File: src/rtl/nat_ingress_arbiter.sv
// Packet-granular round-robin arbiter in front of the NAT core.
// The grant is locked from the first beat to tlast. Beats carry the source port in tid.
module nat_ingress_arbiter #(
    parameter int NUM_PORTS  = 2,
    parameter int DATA_WIDTH = 64,
    parameter int KEEP_WIDTH = DATA_WIDTH / 8,
    parameter int ID_WIDTH   = 3,
    parameter int CNT_WIDTH  = 16
) (
    input  logic                            clk,
    input  logic                            rst,
    input  logic [NUM_PORTS*DATA_WIDTH-1:0] s_axis_tdata,
    input  logic [NUM_PORTS*KEEP_WIDTH-1:0] s_axis_tkeep,
    input  logic [NUM_PORTS-1:0]            s_axis_tlast,
    input  logic [NUM_PORTS-1:0]            s_axis_tvalid,
    output logic [NUM_PORTS-1:0]            s_axis_tready,
    output logic [DATA_WIDTH-1:0]           m_axis_tdata,
    output logic [KEEP_WIDTH-1:0]           m_axis_tkeep,
    output logic                            m_axis_tlast,
    output logic                            m_axis_tvalid,
    input  logic                            m_axis_tready,
    output logic [ID_WIDTH-1:0]             m_axis_tid,
    output logic                            busy,
    output logic [NUM_PORTS*CNT_WIDTH-1:0]  pkt_count
);

    typedef enum logic {IDLE, BUSY} state_t;

    state_t                              state_q, state_d;
    logic [ID_WIDTH-1:0]                 grant_q, grant_d;
    logic [ID_WIDTH-1:0]                 last_q, last_d;
    logic [NUM_PORTS-1:0][CNT_WIDTH-1:0] cnt_q, cnt_d;

    logic [DATA_WIDTH-1:0] sel_data;
    logic [KEEP_WIDTH-1:0] sel_keep;
    logic                  sel_last;
    logic                  sel_valid;
    logic                  eop;
    logic [ID_WIDTH:0]     pick;

    // Returns {found, port}: first requester at distance 1..span after base, wrapping.
    function automatic logic [ID_WIDTH:0] rr_pick(input logic [NUM_PORTS-1:0] req,
                                                  input logic [ID_WIDTH-1:0]  base,
                                                  input int                   span);
        int d;
        int best;
        logic [ID_WIDTH-1:0] idx;
        best = NUM_PORTS + 1;
        idx  = '0;
        for (int j = 0; j < NUM_PORTS; j++) begin
            d = (j + NUM_PORTS - int'(base)) % NUM_PORTS;
            if (d == 0) d = NUM_PORTS;
            if (req[j] && d <= span && d < best) begin
                best = d;
                idx  = ID_WIDTH'(j);
            end
        end
        return {best <= span, idx};
    endfunction

    // The output mux always follows the registered grant, so it is also driven in IDLE.
    always_comb begin
        sel_data  = '0;
        sel_keep  = '0;
        sel_last  = 1'b0;
        sel_valid = 1'b0;
        for (int i = 0; i < NUM_PORTS; i++) begin
            if (grant_q == ID_WIDTH'(i)) begin
                sel_data  = s_axis_tdata[i*DATA_WIDTH +: DATA_WIDTH];
                sel_keep  = s_axis_tkeep[i*KEEP_WIDTH +: KEEP_WIDTH];
                sel_last  = s_axis_tlast[i];
                sel_valid = s_axis_tvalid[i];
            end
        end
    end

    always_comb begin
        s_axis_tready = '0;
        for (int i = 0; i < NUM_PORTS; i++)
            s_axis_tready[i] = (state_q == BUSY) && (grant_q == ID_WIDTH'(i)) && m_axis_tready;
    end

    assign m_axis_tdata  = sel_data;
    assign m_axis_tkeep  = sel_keep;
    assign m_axis_tlast  = sel_last;
    assign m_axis_tvalid = (state_q == BUSY) && sel_valid;
    assign m_axis_tid    = grant_q;
    assign busy          = (state_q == BUSY);
    assign pkt_count     = cnt_q;
    assign eop           = m_axis_tvalid && m_axis_tready && sel_last;

    always_comb begin
        state_d = state_q;
        grant_d = grant_q;
        last_d  = last_q;
        cnt_d   = cnt_q;
        pick    = '0;
        case (state_q)
            IDLE: begin
                pick = rr_pick(s_axis_tvalid, last_q, NUM_PORTS);
                if (pick[ID_WIDTH]) begin
                    grant_d = pick[ID_WIDTH-1:0];
                    state_d = BUSY;
                end
            end
            BUSY: begin
                if (eop) begin
                    for (int i = 0; i < NUM_PORTS; i++)
                        if (grant_q == ID_WIDTH'(i)) cnt_d[i] = cnt_q[i] + CNT_WIDTH'(1);
                    last_d = grant_q;
                    // The granted port's tvalid belongs to the beat just taken, so skip it.
                    pick = rr_pick(s_axis_tvalid, grant_q, NUM_PORTS - 1);
                    if (pick[ID_WIDTH]) grant_d = pick[ID_WIDTH-1:0];
                    else                state_d = IDLE;
                end
            end
            default: state_d = IDLE;
        endcase
    end

    always_ff @(posedge clk) begin
        if (rst) begin
            state_q <= IDLE;
            grant_q <= '0;
            last_q  <= ID_WIDTH'(NUM_PORTS - 1);
            cnt_q   <= '0;
        end else begin
            state_q <= state_d;
            grant_q <= grant_d;
            last_q  <= last_d;
            cnt_q   <= cnt_d;
        end
    end

endmodule

File: config.mk
export PLATFORM = asap7
export DESIGN_NAME = nat_ingress_arbiter
export DESIGN_NICKNAME = d
export VERILOG_FILES = /design/src/rtl/nat_ingress_arbiter.sv
export SDC_FILE = /design/constraint.sdc
export NUM_CORES = 1
export LEC_CHECK = 0
export BUFFER_PORTS_ARGS = -buffer_cell BUFx2_ASAP7_75t_R
export CORE_ASPECT_RATIO = 0.75
export CORE_MARGIN = 1.5
export CORE_UTILIZATION = 41
export CORNER = TC
export DETAILED_ROUTE_END_ITERATION = 8
export GPL_TIMING_DRIVEN = 0
export PLACE_DENSITY = 0.89
export SLEW_MARGIN = 20
export SYNTH_ARGS = -nofsm -noshare
export SYNTH_HDL_FRONTEND = slang
export SYNTH_SLANG_ARGS = --single-unit
File: constraint.sdc
# times in ps, capacitances in fF
create_clock -name clk -period 341 [get_ports clk]
set_input_delay 17.05 -clock clk [delete_from_list [all_inputs] [get_ports clk]]
set_output_delay 17.05 -clock clk [all_outputs]
set_load 10 [all_outputs]
==> impl_metrics.tcl, run 1 <==
set metrics [dict create \
    outcome "finished, final reports clean" \
    setup.worst_path.end_class "primary output" \
    dr.first_iter.drc_count 112 \
    clock_skew_ps 2.46 \
    ioPinCount 263 \
    final.setup.tns_ps 0 \
    yosysWarnings 1 \
    path_max_fanout 10 \
    die_height_um 11.5 \
    row_count 31 \
    route.final.wire_length_mm 1.53 \
    global_route_wire_length_before_repair_mm 2.31 \
    seq_power_share_pct 26.9 \
    power_frac_comb_pct 55.6 \
    die_x_um 14.4 \
    async_flop_share_pct 0 \
    area_of_the_mapped_netlist_um2 39.7 \
    p_leak_uw 0.0577 \
    cellPowerDensity_mw_per_mm2 7420 \
    worstPathCellList "INVx2 > BUFx2 > BUFx2 > AO21x1 > BUFx2" \
    whs_ps 13.1 \
    dp.final_hpwl_mm 1.35 \
    final.fill_count 496 \
    timing.critical_path.max_delay_family "buffers and inverters" \
    path_common_cell "BUFx2" \
    routedWlPerCell_um 2.17 \
    clk_pin_slew_worst_paths_ps 21 \
    final_layout_size_suffix_gt1_share_pct 63.4 \
    yosys_register_bits 35 \
    worst-endpoint-required_ps 324 \
    die-area_um2 165 \
    clock_tree.root_cell "BUFx4" \
    initial_utilization_pct 41.8 \
    cts_inserted_buffers 5 \
    port_buffers 260 \
    synth_top_area_share_pct 25.7 \
    main_flop_type_after_synthesis "DFFHQNx1" \
    core_um2 94.9 \
    fin_crit_sh_pct 90.4 \
    setup-violations-final 0 \
    num-nets-final 792 \
    path_class "register to primary output" \
    clkLatencyLatePin_ps 54 \
    grt.total_usage_pct 10.8 \
    max_freq_ghz 3.25 \
    worst_path_buffer_plus_inverter_count 4 \
    avgSynthCellArea_um2 0.107 \
    cts.path.max_buffers 2 \
    min_period_ps 308 \
    clock_sink_count 35 \
    post_synth_num_cell_types 27 \
    synthesis.instances 370 \
    worst_ir_drop_vdd_mv 2.16 \
    synth.area.top_cells "DFFHQNx1 26%, AND2x2 19%, AO21x1 17%" \
    synth_compound_gate_area_share_pct 20.4 \
    vias_in_the_first_global_route 4382 \
    maxCapViolCount 0 \
    globalplace.congestion 0.630 \
    layout.cells.most_common "BUFx2" \
    globalRoute.totalOverflow 0 \
    via_count 4450 \
    synthAdderAreaFrac_pct 0 \
    finalMaxSlewViolations 0 \
    holdCritPathClass "input port to register" \
    syn2layout_area_growth_pct 55.1 \
    synthSimpleGateAreaFrac_pct 37.7 \
    longest_individual_stage_delay_on_the_worst_path_ps 69 \
    mostFrequentLayoutCells "286 x BUFx2, 88 x AND2x2, 79 x AO21x1" \
    p_sw_uw 202 \
    power.share.switching_pct 44.3 \
    synth_area_leader_cell "DFFHQNx1" \
    cts_tree "built" \
    crit_slowest_cell "DFFHQNx1" \
    unrepaired_setup_endpoints_after_global_routing "false" \
    cts-htree-levels 2 \
    clock_power_share_pct 17.5 \
    slew-limit-headroom_pct 81.8 \
    worst_ep_arrival_time_ps 291 \
    cp-start-kind "register" \
    synth_xor_xnor_area_share_pct 6.62 \
    drt_first_pass_iters 4 \
    ant_nets 0 \
    remaining_drc_errors 0 \
    maximum_number_of_pins_on_one_net_before_global_route_repair 11 \
    synth_comb_area_leader "simple AND/OR/NAND/NOR gates" \
    synth_sequential_area_ratio_pct 25.7 \
    cts_post_setup_buffers_inserted 0 \
    max_slew.worst_pin.slew_ps 58.3 \
    post_drt_via_cell_ratio 6.32 \
    p_int_uw 254 \
    insertedDiodeCount 0 \
    hold_violations 0 \
]
==> area by class of cell <==
cell class	instances	area, um2	area share [%]
multi-input combinational	268	25.7	41.8
timing repair buffer	263	19.2	31.2
clock buffer	8	0.816	1.33
buffer	25	1.92	3.13
tap	62	1.81	2.94
sequential	35	10.2	16.6
inverter	41	1.81	2.94
tie	2	0.0875	0.142
==> per-stage QoR <==
stage	instances	util [%]	total power, uW	cell area (um2)	setup slack [ps]
6_report	704	64.8	457	61.5	32.8
5_1_grt	704	64.8	468	61.5	22.4
4_1_cts	703	64.7	458	61.4	31.6
3_5_place_dp	693	63.7	382	60.5	46.3
3_3_place_gp	693	63.7	380	60.5	49.2
2_1_floorplan	371	-	309	39.7	63.2
==> repair_timing <==
item	4_1_cts	5_1_grt
endpoints found under the hold margin	4	1
hold buffers	2	1
resized for setup	0	0
==> registers in the layout (all words and copies together), names as in the netlist <==
register	flops
pkt_count	32
busy	1
m_axis_tid	1
last_q	1
==> layer usage <==
layer | global-route usage [%] | up-vias | wire length [um] | share of wire [%]
M7 | 0 | - | 0 | 0
M6 | 0 | 0 | 0 | 0
M5 | 6.74 | 0 | 173 | 11
M4 | 6.13 | 156 | 229 | 15
M3 | 20.4 | 405 | 642 | 42
M2 | 20.1 | 2129 | 483 | 32
M1 | - | 1760 | - | -
==> worst paths after layout <==
path         depth (start not counted)  slack [ps]                          to                       start
min                                  4          13  m_axis_tid[0]$_SDFFE_PP0P_            s_axis_tvalid[0]
max reg2reg                          6          47  pkt_count[24]$_SDFFE_PP0P_             busy$_SDFF_PP0_
min reg2reg                          1          64  pkt_count[21]$_SDFFE_PP0P_  pkt_count[21]$_SDFFE_PP0P_
max                                  5          33            m_axis_tdata[14]  m_axis_tid[0]$_SDFFE_PP0P_
==> Yosys cell counts (2+ instances only) <==
master    count
OR5x1        10
XNOR2x2      12
OR2x2         2
OR3x1        17
DFFHQNx1     35
AND3x2        2
OR4x2         3
AND2x2       88
OR4x1        10
BUFx3         2
OAI21x1       4
NOR2x1        3
INVx1        40
AND3x1       15
AO21x1       79
BUFx2        22
XNOR2x1       4
NAND2x1      12
AOI211x1      2
==> tightest hold or removal path: stages <==
cell	delay, ps
BUFx2	20
INVx1	11
AO21x1	18
AND3x1	16
==> cells by family (layout without fill, tap and decap cells) <==
group,after synthesis,count (layout)
DFF,35,35
buffers and inverters,66,337
and+or+nand+nor,164,164
AOI/OAI and AO/OA,88,88
other,1,2
xor gates and xnor gates,16,16
==> power by group through the flow <==
stage	registers, uW	logic [uW]	clock network (uW)
after floorplan	128	181	0
after global placement	128	252	0
after detailed placement	128	254	0
after CTS	123	254	80.5
after global routing	123	261	84.1
final	123	254	79.9
Note: power is estimated with default switching activity, not from simulation.
==> inputs of run 2 (changes only) <==
GPL_TIMING_DRIVEN = not set   (was 0)
REMOVE_ABC_BUFFERS = 1   (was not set)
==> run 2 against run 1 <==
  * Critical path depth fell by 1
  * Combinational power fell by 2%
  * Worst setup slack got worse by 14 ps
  * Sequential power barely moved
  * First-iteration DRC count fell by 13%
  * Power fell by 2.3%
  * Largest cell class unchanged
==> impl_metrics.tcl, run 2 (synthesized netlist as in run 1, its figures left out) <==
set metrics [dict create \
    outcome "finished, final reports clean" \
    dr.first_iter.drc_count 97 \
    worstPathCellList "BUFx4f > AND2x2 > AO21x1 > BUFx2" \
    clock_sink_count 35 \
    final_layout_size_suffix_gt1_share_pct 62.2 \
    r2r.worst_path.cells 6 \
    via_count 4538 \
    p_leak_uw 0.0554 \
    finalMaxSlewViolations 0 \
    layout.cells.most_common "BUFx2" \
    clock_tree.root_cell "BUFx4" \
    ioPinCount 263 \
    worst_flop_to_flop_path_startpoint "busy$_SDFF_PP0_" \
    dp.final_hpwl_mm 1.38 \
    crit_slowest_cell "DFFHQNx2" \
    syn2layout_area_growth_pct 50.7 \
    post-route-cell-area_um2 59.8 \
    slew-limit-headroom_pct 36.3 \
    cts_inserted_buffers 5 \
    cellPowerDensity_mw_per_mm2 7460 \
    setup.worst_path.end_class "primary output" \
    die_height_um 11.5 \
    place_worst_setup_slack_ps 41.6 \
    cts_post_setup_buffers_inserted 0 \
    drt_first_pass_iters 4 \
    placed_area_um2 58.9 \
    globalRoute.totalOverflow 0 \
    post_drt_via_cell_ratio 6.66 \
    worst_ir_drop_vdd_mv 1.72 \
    row_count 31 \
    path_class "register to primary output" \
    layout.core_utilization_pct 63.0 \
    unrepaired_setup_endpoints_after_global_routing "false" \
    maximum_number_of_pins_on_one_net_before_global_route_repair 78 \
    worstSetupStartpoint "m_axis_tid[0]$_SDFFE_PP0P_" \
    max_freq_ghz 3.11 \
    crit_path_end "m_axis_tkeep[6]" \
    maxCapViolCount 0 \
    routedWlPerCell_um 2.35 \
    regToRegSetupSlack_ps 43 \
    die_x_um 14.4 \
    cts_tree "built" \
    clk_pin_slew_worst_paths_ps 22 \
    longest_individual_stage_delay_on_the_worst_path_ps 68 \
    remaining_drc_errors 0 \
    path_max_fanout 75 \
    timing.hold.worst.start "rst" \
    worst_path_buffer_plus_inverter_count 2 \
    min_period_ps 322 \
    setup_ws_ps 19.2 \
    hold_violations 0 \
    ant_nets 0 \
    cp-start-kind "register" \
    cts-htree-levels 2 \
    clock_skew_ps 4.21 \
    timing.critical_path.depth 4 \
    die-area_um2 165 \
    timing.critical_path.max_delay_family "buffers and inverters" \
    holdCritPathClass "input port to register" \
    num-nets-final 769 \
    mostFrequentLayoutCells "265 x BUFx2, 88 x AND2x2, 79 x AO21x1" \
    vias_in_the_first_global_route 4247 \
    fin_crit_sh_pct 94.4 \
    cts.path.max_buffers 2 \
    global_route_wire_length_before_repair_mm 2.36 \
    endpoint_of_the_lowest_slack_register_to_register_path "pkt_count[25]$_SDFFE_PP0P_" \
    finalPower_uw 446 \
    worst-endpoint-required_ps 324 \
    grt.total_usage_pct 11.2 \
    final.fill_count 524 \
    initial_utilization_pct 41.8 \
    clkLatencyLatePin_ps 56 \
    max_slew.worst_pin.slew_ps 204 \
    core_um2 94.9 \
    setup-violations-final 0 \
    globalplace.congestion 0.632 \
    port_buffers 260 \
    route.final.wire_length_mm 1.60 \
    largest_register_ff_count 32 \
    insertedDiodeCount 0 \
    worst_ep_arrival_time_ps 305 \
]
[run 2: cell types whose count changed in the layout (fill, tap and decap cells not counted), sizes merged]
cell,previous run,this run
BUF,296,273
[run 2: timing repair]
item	CTS	global route
endpoints found under the setup margin	0	36
resized for setup	0	2
endpoints found under the hold margin	4	0
hold buffers	2	0
[run 2: worst reg2reg max path, stage by stage, from the launching register on]
cell      delay (ps)
DFFHQNx1          69
OR2x2             32
OR4x1             72
BUFx3             41
OR3x1             35
NAND2x1           13
AND3x1            26
[run 2: worst min path at each step]
| stage | endpoint | slack, ps | cells past startpoint |
|---|---|---|---|
| after floorplan | pkt_count[2]$_SDFFE_PP0P_ | 12 | 1 |
| after global placement | pkt_count[2]$_SDFFE_PP0P_ | 40 | 2 |
| after detailed placement | pkt_count[2]$_SDFFE_PP0P_ | 42 | 2 |
| after CTS | last_q[0]$_SDFFE_PP1P_ | 1 | 3 |
| after global routing | last_q[0]$_SDFFE_PP1P_ | 0.5 | 3 |
| final | last_q[0]$_SDFFE_PP1P_ | 0.8 | 3 |
[run 2: cell type report]
type	count	area, um2	share of cell area, %
multi-input combinational	268	25.7	43.0
tap	62	1.81	3.02
timing repair buffer	265	19.4	32.5
clock buffer	8	0.729	1.22
tie	2	0.0875	0.146
sequential	35	10.2	17.1
inverter	41	1.81	3.02
[run 2: per-stage QoR]
| stage | instances | hold WS [ps] | setup TNS, ps |
|---|---|---|---|
| 6_report | 681 | 0.850 | 0 |
| 5_1_grt | 681 | 0.530 | 0 |
| 4_1_cts | 681 | 1.04 | 0 |
| 3_5_place_dp | 671 | 41.6 | 0 |
| 3_3_place_gp | 671 | 40.3 | 0 |
| 2_1_floorplan | 346 | 11.8 | -18987 |
[run 2: report_power, final]
part / switching (uW) / internal (uW) / total [uW]
clock: 39.2 / 35.1 / 74.3
sequential: 1.08 / 122 / 123
combinational: 160 / 88.6 / 249
[run 2: per-layer routing]
layer | global-route usage (%) | wire length [um]
M6 | 0 | 0
M5 | 7.93 | 209
M7 | 0 | 0
M2 | 20.6 | 479
M3 | 19.6 | 632
M4 | 7.66 | 278
==> inputs of run 3 (changes only) <==
BUFFER_PORTS_ARGS = not set   (was -buffer_cell BUFx2_ASAP7_75t_R)
CORE_UTILIZATION = 60   (was 41)
DONT_BUFFER_PORTS = 1   (was not set)
PLACE_DENSITY = 0.84   (was 0.89)
==> run 3 against run 2 <==
  * Count of clock-buffer cells in the layout unchanged
  * Die area down 25%
  * Core utilization up 20 points
  * Non-clock buffer count down 176
  * Design area down 13%
  * Critical path type unchanged
  * Fmax down 2.2%
  * Worst setup slack worse by 7.4 ps
  * Wire length down 5.5%
  * Clock power up 5.0%
  * Sequential share of layout area up 2.5 points
  * Combinational power up 6%
  * Largest power group unchanged
==> impl_metrics.tcl, run 3 (synthesized netlist as in run 1, its figures left out) <==
set metrics [dict create \
    outcome "finished, final reports clean" \
    worst_path_buffer_plus_inverter_count 2 \
    worstSetupStartpoint "m_axis_tid[0]$_SDFFE_PP0P_" \
    largest_register_ff_count 32 \
    cp-start-kind "register" \
    mostFrequentLayoutCells "88 x AND2x2, 79 x AO21x1, 75 x BUFx6f" \
    gr-usage-m3_pct 24.9 \
    routedWlPerCell_um 3.07 \
    power.share.switching_pct 43.6 \
    fin_crit_sh_pct 96.5 \
    grtUsagem4_pct 12.3 \
    vias_in_the_first_global_route 3642 \
    clkLatencyLatePin_ps 56 \
    core_um2 63.1 \
    groute.layer.m2.usage_pct 21.4 \
    worst_flop_to_flop_path_startpoint "m_axis_tid[0]$_SDFFE_PP0P_" \
    seq_power_share_pct 26.4 \
    ioPinCount 263 \
    cts_tree "built" \
    dp.final_hpwl_mm 1.27 \
    insertedDiodeCount 0 \
    ant_nets 0 \
    setup.worst_path.end_class "primary output" \
    die_height_um 10.0 \
    cts-htree-levels 2 \
    longest_individual_stage_delay_on_the_worst_path_ps 78 \
    row_count 25 \
    worst_ep_arrival_time_ps 312 \
    die-area_um2 124 \
    path_class "register to primary output" \
    finalPower_uw 466 \
    final.setup.tns_ps 0 \
    finalMaxSlewViolations 0 \
    p_sw_uw 203 \
    final_layout_size_suffix_gt1_share_pct 47.2 \
    globalplace.congestion 0.612 \
    layout.core_utilization_pct 82.5 \
    drt_first_pass_iters 4 \
    slew-limit-headroom_pct 34.8 \
    regArea_um2 10.2 \
    route.final.wire_length_mm 1.51 \
    maximum_number_of_pins_on_one_net_before_global_route_repair 78 \
    hold_violations 0 \
    clock_sink_count 35 \
    layout.cells.most_common "AND2x2" \
    initial_utilization_pct 62.9 \
    globalRoute.totalOverflow 0 \
    power_frac_comb_pct 56.9 \
    cts.path.max_buffers 2 \
    timing.hold.worst.start "s_axis_tvalid[0]" \
    crit_slowest_cell "DFFHQNx2" \
    grt.total_usage_pct 13.9 \
    p_leak_uw 0.0517 \
    clock_skew_ps 8.07 \
    cellPowerDensity_mw_per_mm2 8950 \
    num-nets-final 593 \
    worstPathCellList "BUFx4 > AND2x2 > AO21x1 > BUFx3" \
    clk_pin_slew_worst_paths_ps 34 \
    global_route_wire_length_before_repair_mm 2.12 \
    max_freq_ghz 3.04 \
    port_buffers 0 \
    cts_post_setup_buffers_inserted 0 \
    cts_inserted_buffers 5 \
    multiInputGateArea_um2 25.7 \
    unrepaired_setup_endpoints_after_global_routing "false" \
    worst-endpoint-required_ps 324 \
    clock_tree.root_cell "BUFx2" \
    grt_busiest_layer "M3" \
    die_x_um 12.4 \
    clock_power_share_pct 16.8 \
    timing.critical_path.max_delay_family "buffers and inverters" \
    max_slew.worst_pin.slew_ps 209 \
    syn2layout_area_growth_pct 31.2 \
    post_drt_via_cell_ratio 7.66 \
    final.fill_count 296 \
    remaining_drc_errors 0 \
    setup-violations-final 0 \
    worst_ir_drop_vdd_mv 2.75 \
    p_int_uw 263 \
    dr.first_iter.drc_count 106 \
    maxCapViolCount 0 \
    holdCritPathClass "input port to register" \
    via_count 3775 \
    path_max_fanout 72 \
    min_period_ps 329 \
]
[run 3: metal layers]
layer	wire length [um]	up-vias
M4	321	186
M6	0	0
M3	576	461
M2	366	1763
M5	247	4
M1	-	1361
M7	0	-
[run 3: power by group through the flow]
| stage | logic [uW] | registers (uW) | clock network, uW |
|---|---|---|---|
| after floorplan | 173 | 132 | 0 |
| after global placement | 261 | 128 | 0 |
| after detailed placement | 263 | 128 | 0 |
| after CTS | 265 | 123 | 76.4 |
| after global routing | 270 | 123 | 80.3 |
| final | 265 | 123 | 78.0 |
[run 3: path summary, 6_finish.rpt]
path | end | slack [ps] | cells after the start
worst min-delay path | m_axis_tid[0]$_SDFFE_PP0P_ | 1 | 3
worst max register to register | pkt_count[18]$_SDFFE_PP0P_ | 39 | 6
worst min register to register | pkt_count[21]$_SDFFE_PP0P_ | 62 | 1
worst max-delay path | m_axis_tlast | 12 | 4
[run 3: final cells by class]
| class | count | share of cell area [%] |
|---|---|---|
| Inverter | 41 | 3.47 |
| Multi-Input combinational cell | 268 | 49.4 |
| Sequential cell | 35 | 19.6 |
| Timing Repair Buffer | 89 | 23.1 |
| Tie cell | 2 | 0.168 |
| Tap cell | 50 | 2.80 |
| Clock buffer | 8 | 1.46 |
[run 3: stage by stage]
step / hold WS [ps] / setup WS, ps / instance area [um2] / std cells
after floorplan: 11.8 / -299 / 37.8 / 346
after global placement: 12.4 / 49.1 / 50.5 / 475
after detailed placement: 12.5 / 40.7 / 50.5 / 475
after CTS: 0.487 / 9.42 / 52.0 / 492
after global routing: 0.224 / 1.40 / 52.1 / 493
final: 1.41 / 11.8 / 52.1 / 493
[run 3: worst min-delay path: stages]
cell    delay [ps]
AND4x1          13
OR3x1           28
AND3x1          16
[run 3: what timing repair did]
item,CTS,global route
hold buffers,9,1
gates resized for setup,0,1
setup endpoints to repair,0,1
hold endpoints to repair,6,1
